==> config.mk <==
export PLATFORM = ihp-sg13g2
export DESIGN_NAME = serial_subtractor_flat
export DESIGN_NICKNAME = d
export VERILOG_FILES = /design/src/rtl/serial_subtractor_if.sv /design/src/rtl/serial_subtractor.sv /design/src/flat_wrapper.sv
export SDC_FILE = /design/constraint.sdc
export NUM_CORES = 1
export LEC_CHECK = 0
export BUFFER_PORTS_ARGS = -buffer_cell sg13g2_buf_2
export CAP_MARGIN = 40
export CORE_UTILIZATION = 43
export CTS_BUF_LIST = sg13g2_buf_8
export DETAILED_ROUTE_END_ITERATION = 8
export PLACE_DENSITY = 0.67
export SLEW_MARGIN = 0
export SYNTH_ARGS = -nofsm -noshare
export SYNTH_HDL_FRONTEND = slang
export SYNTH_SLANG_ARGS = --single-unit
==> constraint.sdc <==
create_clock -name clk -period 2 [get_ports clk]
set_input_delay 0.3 -clock clk [delete_from_list [all_inputs] [get_ports clk]]
set_output_delay 0.3 -clock clk [all_outputs]
set_load 0.1 [all_outputs]
==> src/rtl/serial_subtractor_if.sv <==
// Start/busy/done handshake and operand/result bus of the bit-serial subtractor.
interface serial_subtractor_if #(
    parameter int unsigned WIDTH = 8
);
    logic             start;
    logic [WIDTH-1:0] a;
    logic [WIDTH-1:0] b;
    logic             bin;
    logic             busy;
    logic             done;
    logic [WIDTH-1:0] diff;
    logic             bout;
    logic             ovf;

    modport master (
        output start, a, b, bin,
        input  busy, done, diff, bout, ovf
    );

    modport slave (
        input  start, a, b, bin,
        output busy, done, diff, bout, ovf
    );
endinterface

==> src/rtl/serial_subtractor.sv <==
// Bit-serial a - b - bin, LSB first, one full-subtractor cell plus a borrow flop.
module serial_subtractor #(
    parameter int unsigned WIDTH = 8
) (
    input  logic                clk,
    input  logic                rst_n,
    serial_subtractor_if.slave  bus
);
    localparam int unsigned     CNT_W = $clog2(WIDTH);
    localparam logic [CNT_W-1:0] LAST = CNT_W'(WIDTH - 1);

    typedef enum logic [1:0] {IDLE, RUN, DONE} state_e;

    state_e           state_q, state_d;
    logic [WIDTH-1:0] a_q, a_d;
    logic [WIDTH-1:0] b_q, b_d;
    logic [WIDTH-1:0] diff_q, diff_d;
    logic [CNT_W-1:0] cnt_q, cnt_d;
    logic             borrow_q, borrow_d;
    logic             bout_q, bout_d;
    logic             ovf_q, ovf_d;
    logic             busy_q, busy_d;
    logic             done_q, done_d;
    logic             bit_c;
    logic             borrow_c;

    // Full-subtractor cell on the current LSBs
    assign bit_c    = a_q[0] ^ b_q[0] ^ borrow_q;
    assign borrow_c = (~a_q[0] & b_q[0]) | (~(a_q[0] ^ b_q[0]) & borrow_q);

    always_comb begin
        state_d  = state_q;
        a_d      = a_q;
        b_d      = b_q;
        diff_d   = diff_q;
        cnt_d    = cnt_q;
        borrow_d = borrow_q;
        bout_d   = bout_q;
        ovf_d    = ovf_q;
        busy_d   = 1'b0;
        done_d   = 1'b0;
        case (state_q)
            IDLE: begin
                if (bus.start) begin
                    a_d      = bus.a;
                    b_d      = bus.b;
                    borrow_d = bus.bin;
                    cnt_d    = '0;
                    diff_d   = '0;
                    busy_d   = 1'b1;
                    state_d  = RUN;
                end
            end
            RUN: begin
                diff_d   = {bit_c, diff_q[WIDTH-1:1]};
                a_d      = a_q >> 1;
                b_d      = b_q >> 1;
                borrow_d = borrow_c;
                cnt_d    = cnt_q + CNT_W'(1);
                busy_d   = 1'b1;
                if (cnt_q == LAST) begin
                    // Overflow: borrow into the MSB differs from borrow out of it
                    bout_d  = borrow_c;
                    ovf_d   = borrow_q ^ borrow_c;
                    busy_d  = 1'b0;
                    done_d  = 1'b1;
                    state_d = DONE;
                end
            end
            DONE:    state_d = IDLE;
            default: state_d = IDLE;
        endcase
    end

    always_ff @(posedge clk or negedge rst_n) begin
        if (!rst_n) begin
            state_q  <= IDLE;
            a_q      <= '0;
            b_q      <= '0;
            diff_q   <= '0;
            cnt_q    <= '0;
            borrow_q <= 1'b0;
            bout_q   <= 1'b0;
            ovf_q    <= 1'b0;
            busy_q   <= 1'b0;
            done_q   <= 1'b0;
        end else begin
            state_q  <= state_d;
            a_q      <= a_d;
            b_q      <= b_d;
            diff_q   <= diff_d;
            cnt_q    <= cnt_d;
            borrow_q <= borrow_d;
            bout_q   <= bout_d;
            ovf_q    <= ovf_d;
            busy_q   <= busy_d;
            done_q   <= done_d;
        end
    end

    assign bus.busy = busy_q;
    assign bus.done = done_q;
    assign bus.diff = diff_q;
    assign bus.bout = bout_q;
    assign bus.ovf  = ovf_q;
endmodule
==> src/flat_wrapper.sv <==
// flat-port wrapper written by rule: the top's interface ports become plain ports
module serial_subtractor_flat 
#(
    parameter int unsigned WIDTH = 8
)
  (clk, rst_n, bus_start, bus_a, bus_b, bus_bin, bus_busy, bus_done, bus_diff, bus_bout, bus_ovf);
  serial_subtractor_if #(.WIDTH(WIDTH)) bus_i ();
  input  logic clk;
  input  logic rst_n;
  input wire logic [$bits(bus_i.start)-1:0] bus_start;
  input wire logic [$bits(bus_i.a)-1:0] bus_a;
  input wire logic [$bits(bus_i.b)-1:0] bus_b;
  input wire logic [$bits(bus_i.bin)-1:0] bus_bin;
  output wire logic [$bits(bus_i.busy)-1:0] bus_busy;
  output wire logic [$bits(bus_i.done)-1:0] bus_done;
  output wire logic [$bits(bus_i.diff)-1:0] bus_diff;
  output wire logic [$bits(bus_i.bout)-1:0] bus_bout;
  output wire logic [$bits(bus_i.ovf)-1:0] bus_ovf;
  assign bus_i.start = bus_start;
  assign bus_i.a = bus_a;
  assign bus_i.b = bus_b;
  assign bus_i.bin = bus_bin;
  assign bus_busy = bus_i.busy;
  assign bus_done = bus_i.done;
  assign bus_diff = bus_i.diff;
  assign bus_bout = bus_i.bout;
  assign bus_ovf = bus_i.ovf;
  serial_subtractor #(.WIDTH(WIDTH)) u_core (.clk(clk), .rst_n(rst_n), .bus(bus_i));
endmodule
==> results of run 1 <==
## power by group through the flow
stage,sequential [W],combinational (W),clock [W]
2_1_floorplan,0.00170,0.000519,0
6_report,0.00141,0.000955,0.000529
5_1_grt,0.00144,0.00103,0.000572
3_3_place_gp,0.00141,0.000940,0
3_5_place_dp,0.00142,0.000957,0
4_1_cts,0.00142,0.000965,0.000543
## Yosys cell counts
library cell / instances
sg13g2_or2_1: 1
sg13g2_nor2_1: 2
sg13g2_nor3_2: 1
sg13g2_inv_1: 7
sg13g2_nor2b_2: 1
sg13g2_nand4_1: 1
sg13g2_nor2b_1: 1
sg13g2_xor2_1: 1
sg13g2_nand2b_2: 2
sg13g2_and2_1: 2
sg13g2_buf_8: 3
sg13g2_nand2_2: 1
sg13g2_nand2_1: 8
sg13g2_xnor2_1: 1
sg13g2_o21ai_1: 13
sg13g2_a21oi_1: 2
sg13g2_nand3_1: 7
sg13g2_dfrbpq_1: 34
sg13g2_mux2_1: 34
sg13g2_buf_4: 2
sg13g2_nor3_1: 1
sg13g2_a22oi_1: 1
sg13g2_nand3b_1: 1
sg13g2_nand2b_1: 2
## logic make-up after synthesis
logic type | after synthesis | share of synthesized area [%]
DFF | 34 | 57.7
AOI/OAI and AO/OA | 16 | 5.09
muxes | 34 | 21.4
xor gates and xnor gates | 2 | 1.01
buffers and inverters | 12 | 4.77
and+or+nand+nor | 31 | 10.1
## per-stage QoR
step                area (µm²)  total power, W  setup WS, ns  utilization, %  hold WS [ns]
floorplan                 2890         0.00222          1.15               -         0.266
global placement          3160         0.00236         0.864            48.7         0.287
detailed placement        3160         0.00238         0.827            48.7         0.290
CTS                       3400         0.00292         0.838            52.5         0.302
global route              3400         0.00303         0.774            52.5         0.312
finish                    3400         0.00290         0.852            52.5         0.303
## layer usage
layer   share of wire (%)  vias to the layer above  global-route usage [%]
Metal2                 54                      493                    12.8
Metal1                  -                      579                       -
Metal3                 45                       10                    8.37
Metal5                  0                        -                       0
Metal4                1.1                        0                       0
## worst max-delay path by stage
| stage | start | end |
|---|---|---|
| floorplan | bus_start | u_core.borrow_q$_DFFE_PN0P_ |
| global placement | u_core.state_q[1]$_DFFE_PN0P_ | u_core.a_q[1]$_DFFE_PN0P_ |
| detailed placement | bus_start | u_core.b_q[6]$_DFFE_PN0P_ |
| CTS | u_core.state_q[1]$_DFFE_PN0P_ | u_core.b_q[0]$_DFFE_PN0P_ |
| global route | u_core.state_q[1]$_DFFE_PN0P_ | u_core.b_q[0]$_DFFE_PN0P_ |
| finish | u_core.state_q[1]$_DFFE_PN0P_ | u_core.b_q[0]$_DFFE_PN0P_ |
## state kept, by name, indices dropped and copies added (netlist names)
| name | flops |
|---|---|
| u_core.b_q | 8 |
| u_core.bus.diff | 8 |
| u_core.borrow_q | 1 |
| u_core.bus.busy | 1 |
| u_core.state_q | 2 |
| u_core.bus.done | 1 |
| u_core.bus.bout | 1 |
| u_core.cnt_q | 3 |
| u_core.a_q | 8 |
| u_core.bus.ovf | 1 |
## worst min-delay path, cell delays in order (launching register included)
cell and delay [ns]:
sg13g2_dfrbpq_1 0.19, sg13g2_nand2_1 0.04, sg13g2_o21ai_1 0.04
## final cells by class
cell class	count	share of cell area, %
Sequential cell	34	49.0
Multi-Input combinational cell	83	31.9
Timing Repair Buffer	43	10.8
Clock buffer	9	6.24
Inverter	7	1.12
Clock inverter	6	0.960
==> results.txt, run 1 <==
Post-detailed-route count of antenna-violating nets: 0
Unrepaired setup endpoints after global routing: false
Type of the worst setup path: reg -> reg
Half-perimeter wire length after placement: 3560 µm
Via total after detailed routing: 1082
Number of buffers inserted during clock tree synthesis: 9
Gr ovfl total: 0
Routability Congestion: 0.481
Final clock period utilization by the worst path: 57.4%
DRC marker count from the first detailed-route iteration: 43
Clk buf depth: 2
Startpoint of the most critical hold path: u_core.bus.diff[4]$_DFFE_PN0P_
Global-route usage over all layers: 5.16%
Sum of buffers and inverters on the critical path: 2
FF+latch area: 1670 µm²
Post-synthesis instance area: 2890 µm²
Overall die height: 117 µm
Fraction of post-synthesis cell area in the top cell type by area: 57.7%
Top cells by area in the synthesized netlist: sg13g2_dfrbpq_1 58%, sg13g2_mux2_1 21%, sg13g2_o21ai_1 4.1%, sg13g2_buf_8 2.4%, sg13g2_nand3_1 2.2%
Psw: 0.000892 W
Pins over their fanout limit: 0
Critical-path cell with the highest stage delay: sg13g2_buf_1
Via density per instance: 5.95
Cell depth of the worst hold path: 2
Status: completed
Worst-path fanout max: 8
Tmin final: 1.15 ns
Part of the power in combinational logic: 33.0%
Number of max-cap violations: 0
Share of the yosys chip area belonging to registers: 57.7%
# diodes: 0
Final routed wirelength across all metal layers: 4750 µm
Number of distinct library cells after synthesis: 24
Worst Tran Pin Value: 0.232 ns
Commonest non-fill, non-tap cells in the layout: 34 x sg13g2_mux2_1, 34 x sg13g2_dfrbpq_1, 31 x sg13g2_buf_2, 13 x sg13g2_inv_1, 13 x sg13g2_o21ai_1
Total stage count of the critical path: 4
Clock tree from TritonCTS: done
Leakage power: 213 nW
CTS Root Cell: sg13g2_buf_8
Number of setup violations in the final report: 0
Std cell rows: 21
Total number of H-tree levels: 3
Kind of start point of the critical path: flop
Ratio of total power to cell area: 852 nW/µm²
Area growth from synthesis to final layout: 17.8%
Cell family contributing the most delay on the critical path: buffers and inverters
Ys Warns: 1
Pin count of the biggest net entering global routing: 9
Global-route wire length before repair: 7500 µm
Switching Share: 30.8%
Share of final-layout standard cells stronger than drive strength 1: 24.7%
Number of DRC violations after detailed routing: 0
Insertion delay to the later sink of the worst-skew pair: 0.17 ns
Placed Cells incl. Taps: 167
Chip width: 117 µm
Relative contribution of the clock network to total power: 18.3%
Worst EP arrival: 1.20 ns
Die Area: 13700 µm²
Via count of the first global-routing pass: 1180
Flip-flop and latch count after synthesis: 34
Area used by multi-input combinational logic: 1090 µm²
Final number of max-transition violations: 0
Count of boundary I/O pins: 32
Initial cell density of the core: 44.6%
Critical register-to-register path startpoint: u_core.state_q[1]$_DFFE_PN0P_
Worst max-slew margin expressed relative to the limit: 90.7%
Worst reg-to-reg setup slack: 0.85 ns
Hold/Removal Path Class: reg -> reg
Standard cell core area: 6480 µm²
Seq pwr share: 48.8%
Number of tap instances: 0
Synth Instances: 129
Worst reg2reg endpoint: u_core.b_q[0]$_DFFE_PN0P_
Length of routed wiring on Metal2: 2560 µm
Area leader, netlist: sg13g2_dfrbpq_1
Maximum clock frequency: 0.871 GHz
Power Internal: 0.00201 W
CP cell instances: nand2b_2 > buf_1 > buf_1 > mux2_1
Length of the first detailed-routing pass in iterations: 4
Syn avg cell area: 22.4 µm²
Length of routed Metal4 wiring: 54 µm
Antenna violations before repair: 0
DR WL/cell: 26.1 µm
Setup fix buffers added after clock tree synthesis: 0
Setup Skew: 0.00354 ns
Number of nets at the end of the flow: 198
Metal3 wirelength from detailed routing: 2130 µm
Post-synth net total: 149
Number of cells on the worst reg-to-reg path: 4
Number of standard cells in the layout, taps in and fillers out: 182
Final number of hold-violating endpoints: 0
Count of port buffers added during placement: 31
Capturing element type of the critical path: flop
Filler cell count in the final layout: 364
Post-CTS Resized: 0
Cell occurring most often along the worst timing path: sg13g2_buf_1
Slowest stage delay, CP: 0.26 ns
Clock-pin transition on the worst setup and hold timing paths: 0.03 ns
Sinks on the clock net: 34
Worst vdd ir: 3.89 mV
Quantity of hold-fixing buffers added after cts: 0
Worst Hold End: u_core.bus.diff[3]$_DFFE_PN0P_
Required time of the worst setup path: 2.05 ns
Setup TNS after final layout: 0 ns
No activity file was read; power rests on OpenSTA's default activity.
==> inputs of run 2 (changes only) <==
- clock period: 2 -> 1.1 ns (I/O delays scaled with it)
==> run 2 against run 1 <==
  * Clock skew hardly changed
  * Clock power rose by 82%
  * Worst setup slack worse by 0.73 ns
  * Global-route usage up 0.10 points
  * First-iteration DRC count increased by 26%
  * Register-to-register slack worse by 0.73 ns
  * Non-clock buffer count rose by 2
  * Sequential cell count stayed put
  * Critical path type unchanged
  * Largest cell class unchanged
==> results.txt, run 2 (synthesized netlist as in run 1, its figures left out) <==
Post-CTS Resized: 0
Number of standard cells in the layout, taps in and fillers out: 184
Placed Cells incl. Taps: 169
Global-route usage over all layers: 5.26%
Slowest stage delay, CP: 0.24 ns
Sum of buffers and inverters on the critical path: 1
Worst reg2reg endpoint: u_core.b_q[6]$_DFFE_PN0P_
Number of cells on the worst reg-to-reg path: 4
Commonest non-fill, non-tap cells in the layout: 34 x sg13g2_mux2_1, 34 x sg13g2_dfrbpq_1, 32 x sg13g2_buf_2
Pins over their fanout limit: 0
Overall die height: 117 µm
Clock-pin transition on the worst setup and hold timing paths: 0.03 ns
Final number of max-transition violations: 0
Critical register-to-register path startpoint: u_core.state_q[1]$_DFFE_PN0P_
Cell occurring most often along the worst timing path: sg13g2_mux2_1
Worst EP arrival: 1.03 ns
Total stage count of the critical path: 4
Final routed wirelength across all metal layers: 4900 µm
Capturing element type of the critical path: flop
Hold/Removal Path Class: in -> reg
Worst Hold End: u_core.b_q[7]$_DFFE_PN0P_
CP cell instances: nand2b_2 > buf_2 > mux2_1 > mux2_1
Unrepaired setup endpoints after global routing: false
Placement-stage cell area: 3170 µm²
Std cell rows: 21
# diodes: 0
Final clock period utilization by the worst path: 88.8%
Critical-path cell with the highest stage delay: sg13g2_dfrbpq_1
Quantity of hold-fixing buffers added after cts: 0
Required time of the worst setup path: 1.15 ns
Length of the first detailed-routing pass in iterations: 4
Total number of H-tree levels: 3
Global-route wire length before repair: 7800 µm
Sinks on the clock net: 34
Worst vdd ir: 14.6 mV
Setup TNS after final layout: 0 ns
Cell depth of the worst hold path: 3
Final number of hold-violating endpoints: 0
DR WL/cell: 26.6 µm
Ratio of total power to cell area: 1550 nW/µm²
Count of boundary I/O pins: 32
Initial cell density of the core: 44.6%
Insertion delay to the later sink of the worst-skew pair: 0.17 ns
Status: completed
Standard cell core area: 6480 µm²
Final Instance Area: 3420 µm²
Worst-case setup margin in the final layout: 0.123 ns
Number of max-cap violations: 0
Worst reg-to-reg setup slack: 0.12 ns
Leakage power: 211 nW
Half-perimeter wire length after placement: 3830 µm
Via density per instance: 5.86
Via count of the first global-routing pass: 1186
Gr ovfl total: 0
Share of final-layout standard cells stronger than drive strength 1: 25.0%
Number of DRC violations after detailed routing: 0
Setup fix buffers added after clock tree synthesis: 0
Tmin final: 0.977 ns
Maximum clock frequency: 1.02 GHz
Type of the worst setup path: reg -> reg
Startpoint of the most critical hold path: bus_b[7]
Clock tree from TritonCTS: done
Area growth from synthesis to final layout: 18.3%
Filler cell count in the final layout: 367
Count of port buffers added during placement: 31
Via total after detailed routing: 1078
Die Area: 13700 µm²
Post-detailed-route count of antenna-violating nets: 0
Clk buf depth: 2
Cell family contributing the most delay on the critical path: multiplexers
DRC marker count from the first detailed-route iteration: 54
Worst setup timing slack at the placement stage: 0.118 ns
Setup Skew: 0.00330 ns
Number of tap instances: 0
Worst Tran Pin Value: 0.238 ns
Routability Congestion: 0.481
Number of nets at the end of the flow: 200
Worst-path fanout max: 8
CTS Root Cell: sg13g2_buf_8
Number of buffers inserted during clock tree synthesis: 9
Kind of start point of the critical path: flop
Chip width: 117 µm
Antenna violations before repair: 0
Worst max-slew margin expressed relative to the limit: 90.5%
Number of setup violations in the final report: 0
Pin count of the biggest net entering global routing: 9
run 2: power by group:
group / switching [W] / internal, W
clock: 0.000349 / 0.000615
combinational: 0.00107 / 0.000684
sequential: 0.000226 / 0.00235
run 2: metrics by stage:
stage	hold slack (ns)	total power, W	util [%]
after floorplan	0.262	0.00404	-
after global placement	0.279	0.00429	49.0
after detailed placement	0.288	0.00435	49.0
after CTS	0.213	0.00533	52.8
after global routing	0.224	0.00553	52.8
final	0.216	0.00529	52.8
run 2: layer usage:
layer	global-route usage [%]	wire length (µm)
Metal2	13.0	2670
Metal3	8.63	2170
Metal4	0	63
Metal5	0	0
run 2: worst max-delay path by stage:
stage / start / endpoint
final: u_core.state_q[1]$_DFFE_PN0P_ / u_core.b_q[6]$_DFFE_PN0P_
after floorplan: u_core.state_q[1]$_DFFE_PN0P_ / u_core.b_q[2]$_DFFE_PN0P_
after CTS: u_core.state_q[1]$_DFFE_PN0P_ / u_core.b_q[5]$_DFFE_PN0P_
after global routing: u_core.state_q[1]$_DFFE_PN0P_ / u_core.bus.diff[4]$_DFFE_PN0P_
after detailed placement: u_core.state_q[1]$_DFFE_PN0P_ / u_core.bus.diff[1]$_DFFE_PN0P_
after global placement: u_core.state_q[1]$_DFFE_PN0P_ / u_core.b_q[3]$_DFFE_PN0P_
run 2: worst register-to-register path: cells and delay by family (launching register included):
family | cells | stage delay (ns)
flops | 1 | 0.24
simple gates | 1 | 0.17
buf+inv | 1 | 0.16
mux | 2 | 0.29
run 2: final cells by class:
cell class              instances  area (µm²)  share of cell area, %
inverters                       7        38.1                   1.11
clock buffers                   9         212                   6.21
flip-flops and latches         34        1670                   48.7
multi-input cells              83        1090                   31.7
repair buffers                 45         385                   11.3
clock inverters                 6        32.7                  0.955
==> inputs of run 3 (changes only) <==
- BUFFER_PORTS_ARGS: -buffer_cell sg13g2_buf_2 -> default
- CORE_UTILIZATION: 43 -> 35
- DONT_BUFFER_PORTS: default -> 1
- PLACE_DENSITY: 0.67 -> 0.52
==> run 3 against run 2 <==
  * Worst setup slack got worse by 0.034 ns
  * Clock-buffer cell count unchanged
  * First-iteration DRC count decreased by 35%
  * Global-route usage decreased by 0.64 points
  * Via count decreased by 8.6%
  * Critical path type unchanged
  * Largest power group unchanged
==> results.txt, run 3 (synthesized netlist as in run 1, its figures left out) <==
Pins over their fanout limit: 0
DRC marker count from the first detailed-route iteration: 35
Capturing element type of the critical path: flop
DR WL/cell: 30.7 µm
Via count of the first global-routing pass: 1098
Post-detailed-route count of antenna-violating nets: 0
Ratio of total power to cell area: 1640 nW/µm²
Commonest non-fill, non-tap cells in the layout: 34 x sg13g2_mux2_1, 34 x sg13g2_dfrbpq_1, 13 x sg13g2_inv_1, 13 x sg13g2_o21ai_1, 13 x sg13g2_buf_2
Type of the worst setup path: reg -> reg
Kind of start point of the critical path: flop
Worst-path fanout max: 7
Overall die height: 126 µm
Worst max-slew margin expressed relative to the limit: 83.2%
Number of cells on the worst reg-to-reg path: 4
Chip width: 126 µm
Std cell rows: 23
Required time of the worst setup path: 1.15 ns
Via total after detailed routing: 985
Insertion delay to the later sink of the worst-skew pair: 0.17 ns
Number of tap instances: 0
Length of the first detailed-routing pass in iterations: 4
Area growth from synthesis to final layout: 10.1%
Die Area: 15800 µm²
Clock-pin transition on the worst setup and hold timing paths: 0.03 ns
Global-route usage over all layers: 4.62%
Worst Tran Pin Value: 0.421 ns
Tmin final: 1.01 ns
Half-perimeter wire length after placement: 3520 µm
Setup Skew: 0.00322 ns
Post-CTS Resized: 0
Number of max-cap violations: 0
Total number of H-tree levels: 3
Number of setup violations in the final report: 0
Final number of max-transition violations: 0
Worst reg-to-reg setup slack: 0.09 ns
Gr ovfl total: 0
Critical register-to-register path startpoint: u_core.state_q[1]$_DFFE_PN0P_
Length of routed wiring on Metal2: 2410 µm
Via density per instance: 6.31
Worst-case setup margin in the final layout: 0.0889 ns
Worst vdd ir: 9.32 mV
Sinks on the clock net: 34
Routability Congestion: 0.490
Total Power Consumption: 0.00523 W
Standard cell core area: 7850 µm²
Hold/Removal Path Class: in -> async
Setup TNS after final layout: 0 ns
Status: completed
Worst reg2reg endpoint: u_core.a_q[6]$_DFFE_PN0P_
Metal3 wirelength from detailed routing: 2290 µm
Leakage power: 308 nW
Length of routed Metal4 wiring: 82 µm
CTS Root Cell: sg13g2_buf_8
Clk buf depth: 2
Final clock period utilization by the worst path: 91.9%
Worst EP arrival: 1.06 ns
Count of port buffers added during placement: 0
Antenna violations before repair: 0
Clock tree from TritonCTS: done
Share of final-layout standard cells stronger than drive strength 1: 17.3%
# diodes: 0
Global-route wire length before repair: 7600 µm
Final routed wirelength across all metal layers: 4780 µm
Initial cell density of the core: 36.8%
Worst setup timing slack at the placement stage: 0.0834 ns
Unrepaired setup endpoints after global routing: false
Number of nets at the end of the flow: 172
Setup fix buffers added after clock tree synthesis: 0
Pin count of the biggest net entering global routing: 35
Quantity of hold-fixing buffers added after cts: 0
Final number of hold-violating endpoints: 0
Number of DRC violations after detailed routing: 0
Maximum clock frequency: 0.989 GHz
Number of buffers inserted during clock tree synthesis: 9
Count of boundary I/O pins: 32
-- run 3: worst max path at each step --
stage                                  start  cells after the start                   endpoint
2_1_floorplan  u_core.state_q[1]$_DFFE_PN0P_                      4  u_core.b_q[2]$_DFFE_PN0P_
3_5_place_dp   u_core.state_q[1]$_DFFE_PN0P_                      4  u_core.b_q[2]$_DFFE_PN0P_
4_1_cts        u_core.state_q[1]$_DFFE_PN0P_                      4  u_core.a_q[6]$_DFFE_PN0P_
6_report       u_core.state_q[1]$_DFFE_PN0P_                      4  u_core.a_q[6]$_DFFE_PN0P_
5_1_grt        u_core.state_q[1]$_DFFE_PN0P_                      4  u_core.a_q[6]$_DFFE_PN0P_
3_3_place_gp   u_core.state_q[1]$_DFFE_PN0P_                      4  u_core.a_q[4]$_DFFE_PN0P_
-- run 3: worst max-delay path: stages, from the launching register on --
cell	delay [ns]
sg13g2_dfrbpq_1	0.24
sg13g2_nand2b_2	0.18
sg13g2_buf_2	0.17
sg13g2_mux2_1	0.19
sg13g2_mux2_1	0.12
-- run 3: stage by stage --
stage	cell area, µm²	hold WS (ns)	cells	util, %
floorplan	2890	0.262	129	-
global placement	2940	0.282	141	37.4
detailed placement	2940	0.281	141	37.4
CTS	3180	0.101	156	40.5
global route	3180	0.0868	156	40.5
finish	3180	0.0954	156	40.5
-- run 3: per-layer routing --
metal	up-vias	track usage [%]	part of all wire (%)
Metal3	10	7.93	48
Metal2	450	10.9	50
Metal4	0	0	1.7
Metal5	-	0	0
Metal1	525	-	-
-- run 3: where the power goes --
part	switching, W	internal (W)
Combinational	0.000953	0.000662
Clock	0.000348	0.000616
Sequential	0.000296	0.00235
Total	0.00160	0.00363
-- run 3: cell type report --
cell class	count	area, µm²
clock buffer	9	212
clock inverter	6	32.7
fill	482	4660
inverter	7	38.1
multi-input combinational	83	1090
sequential	34	1670
timing repair buffer	17	147
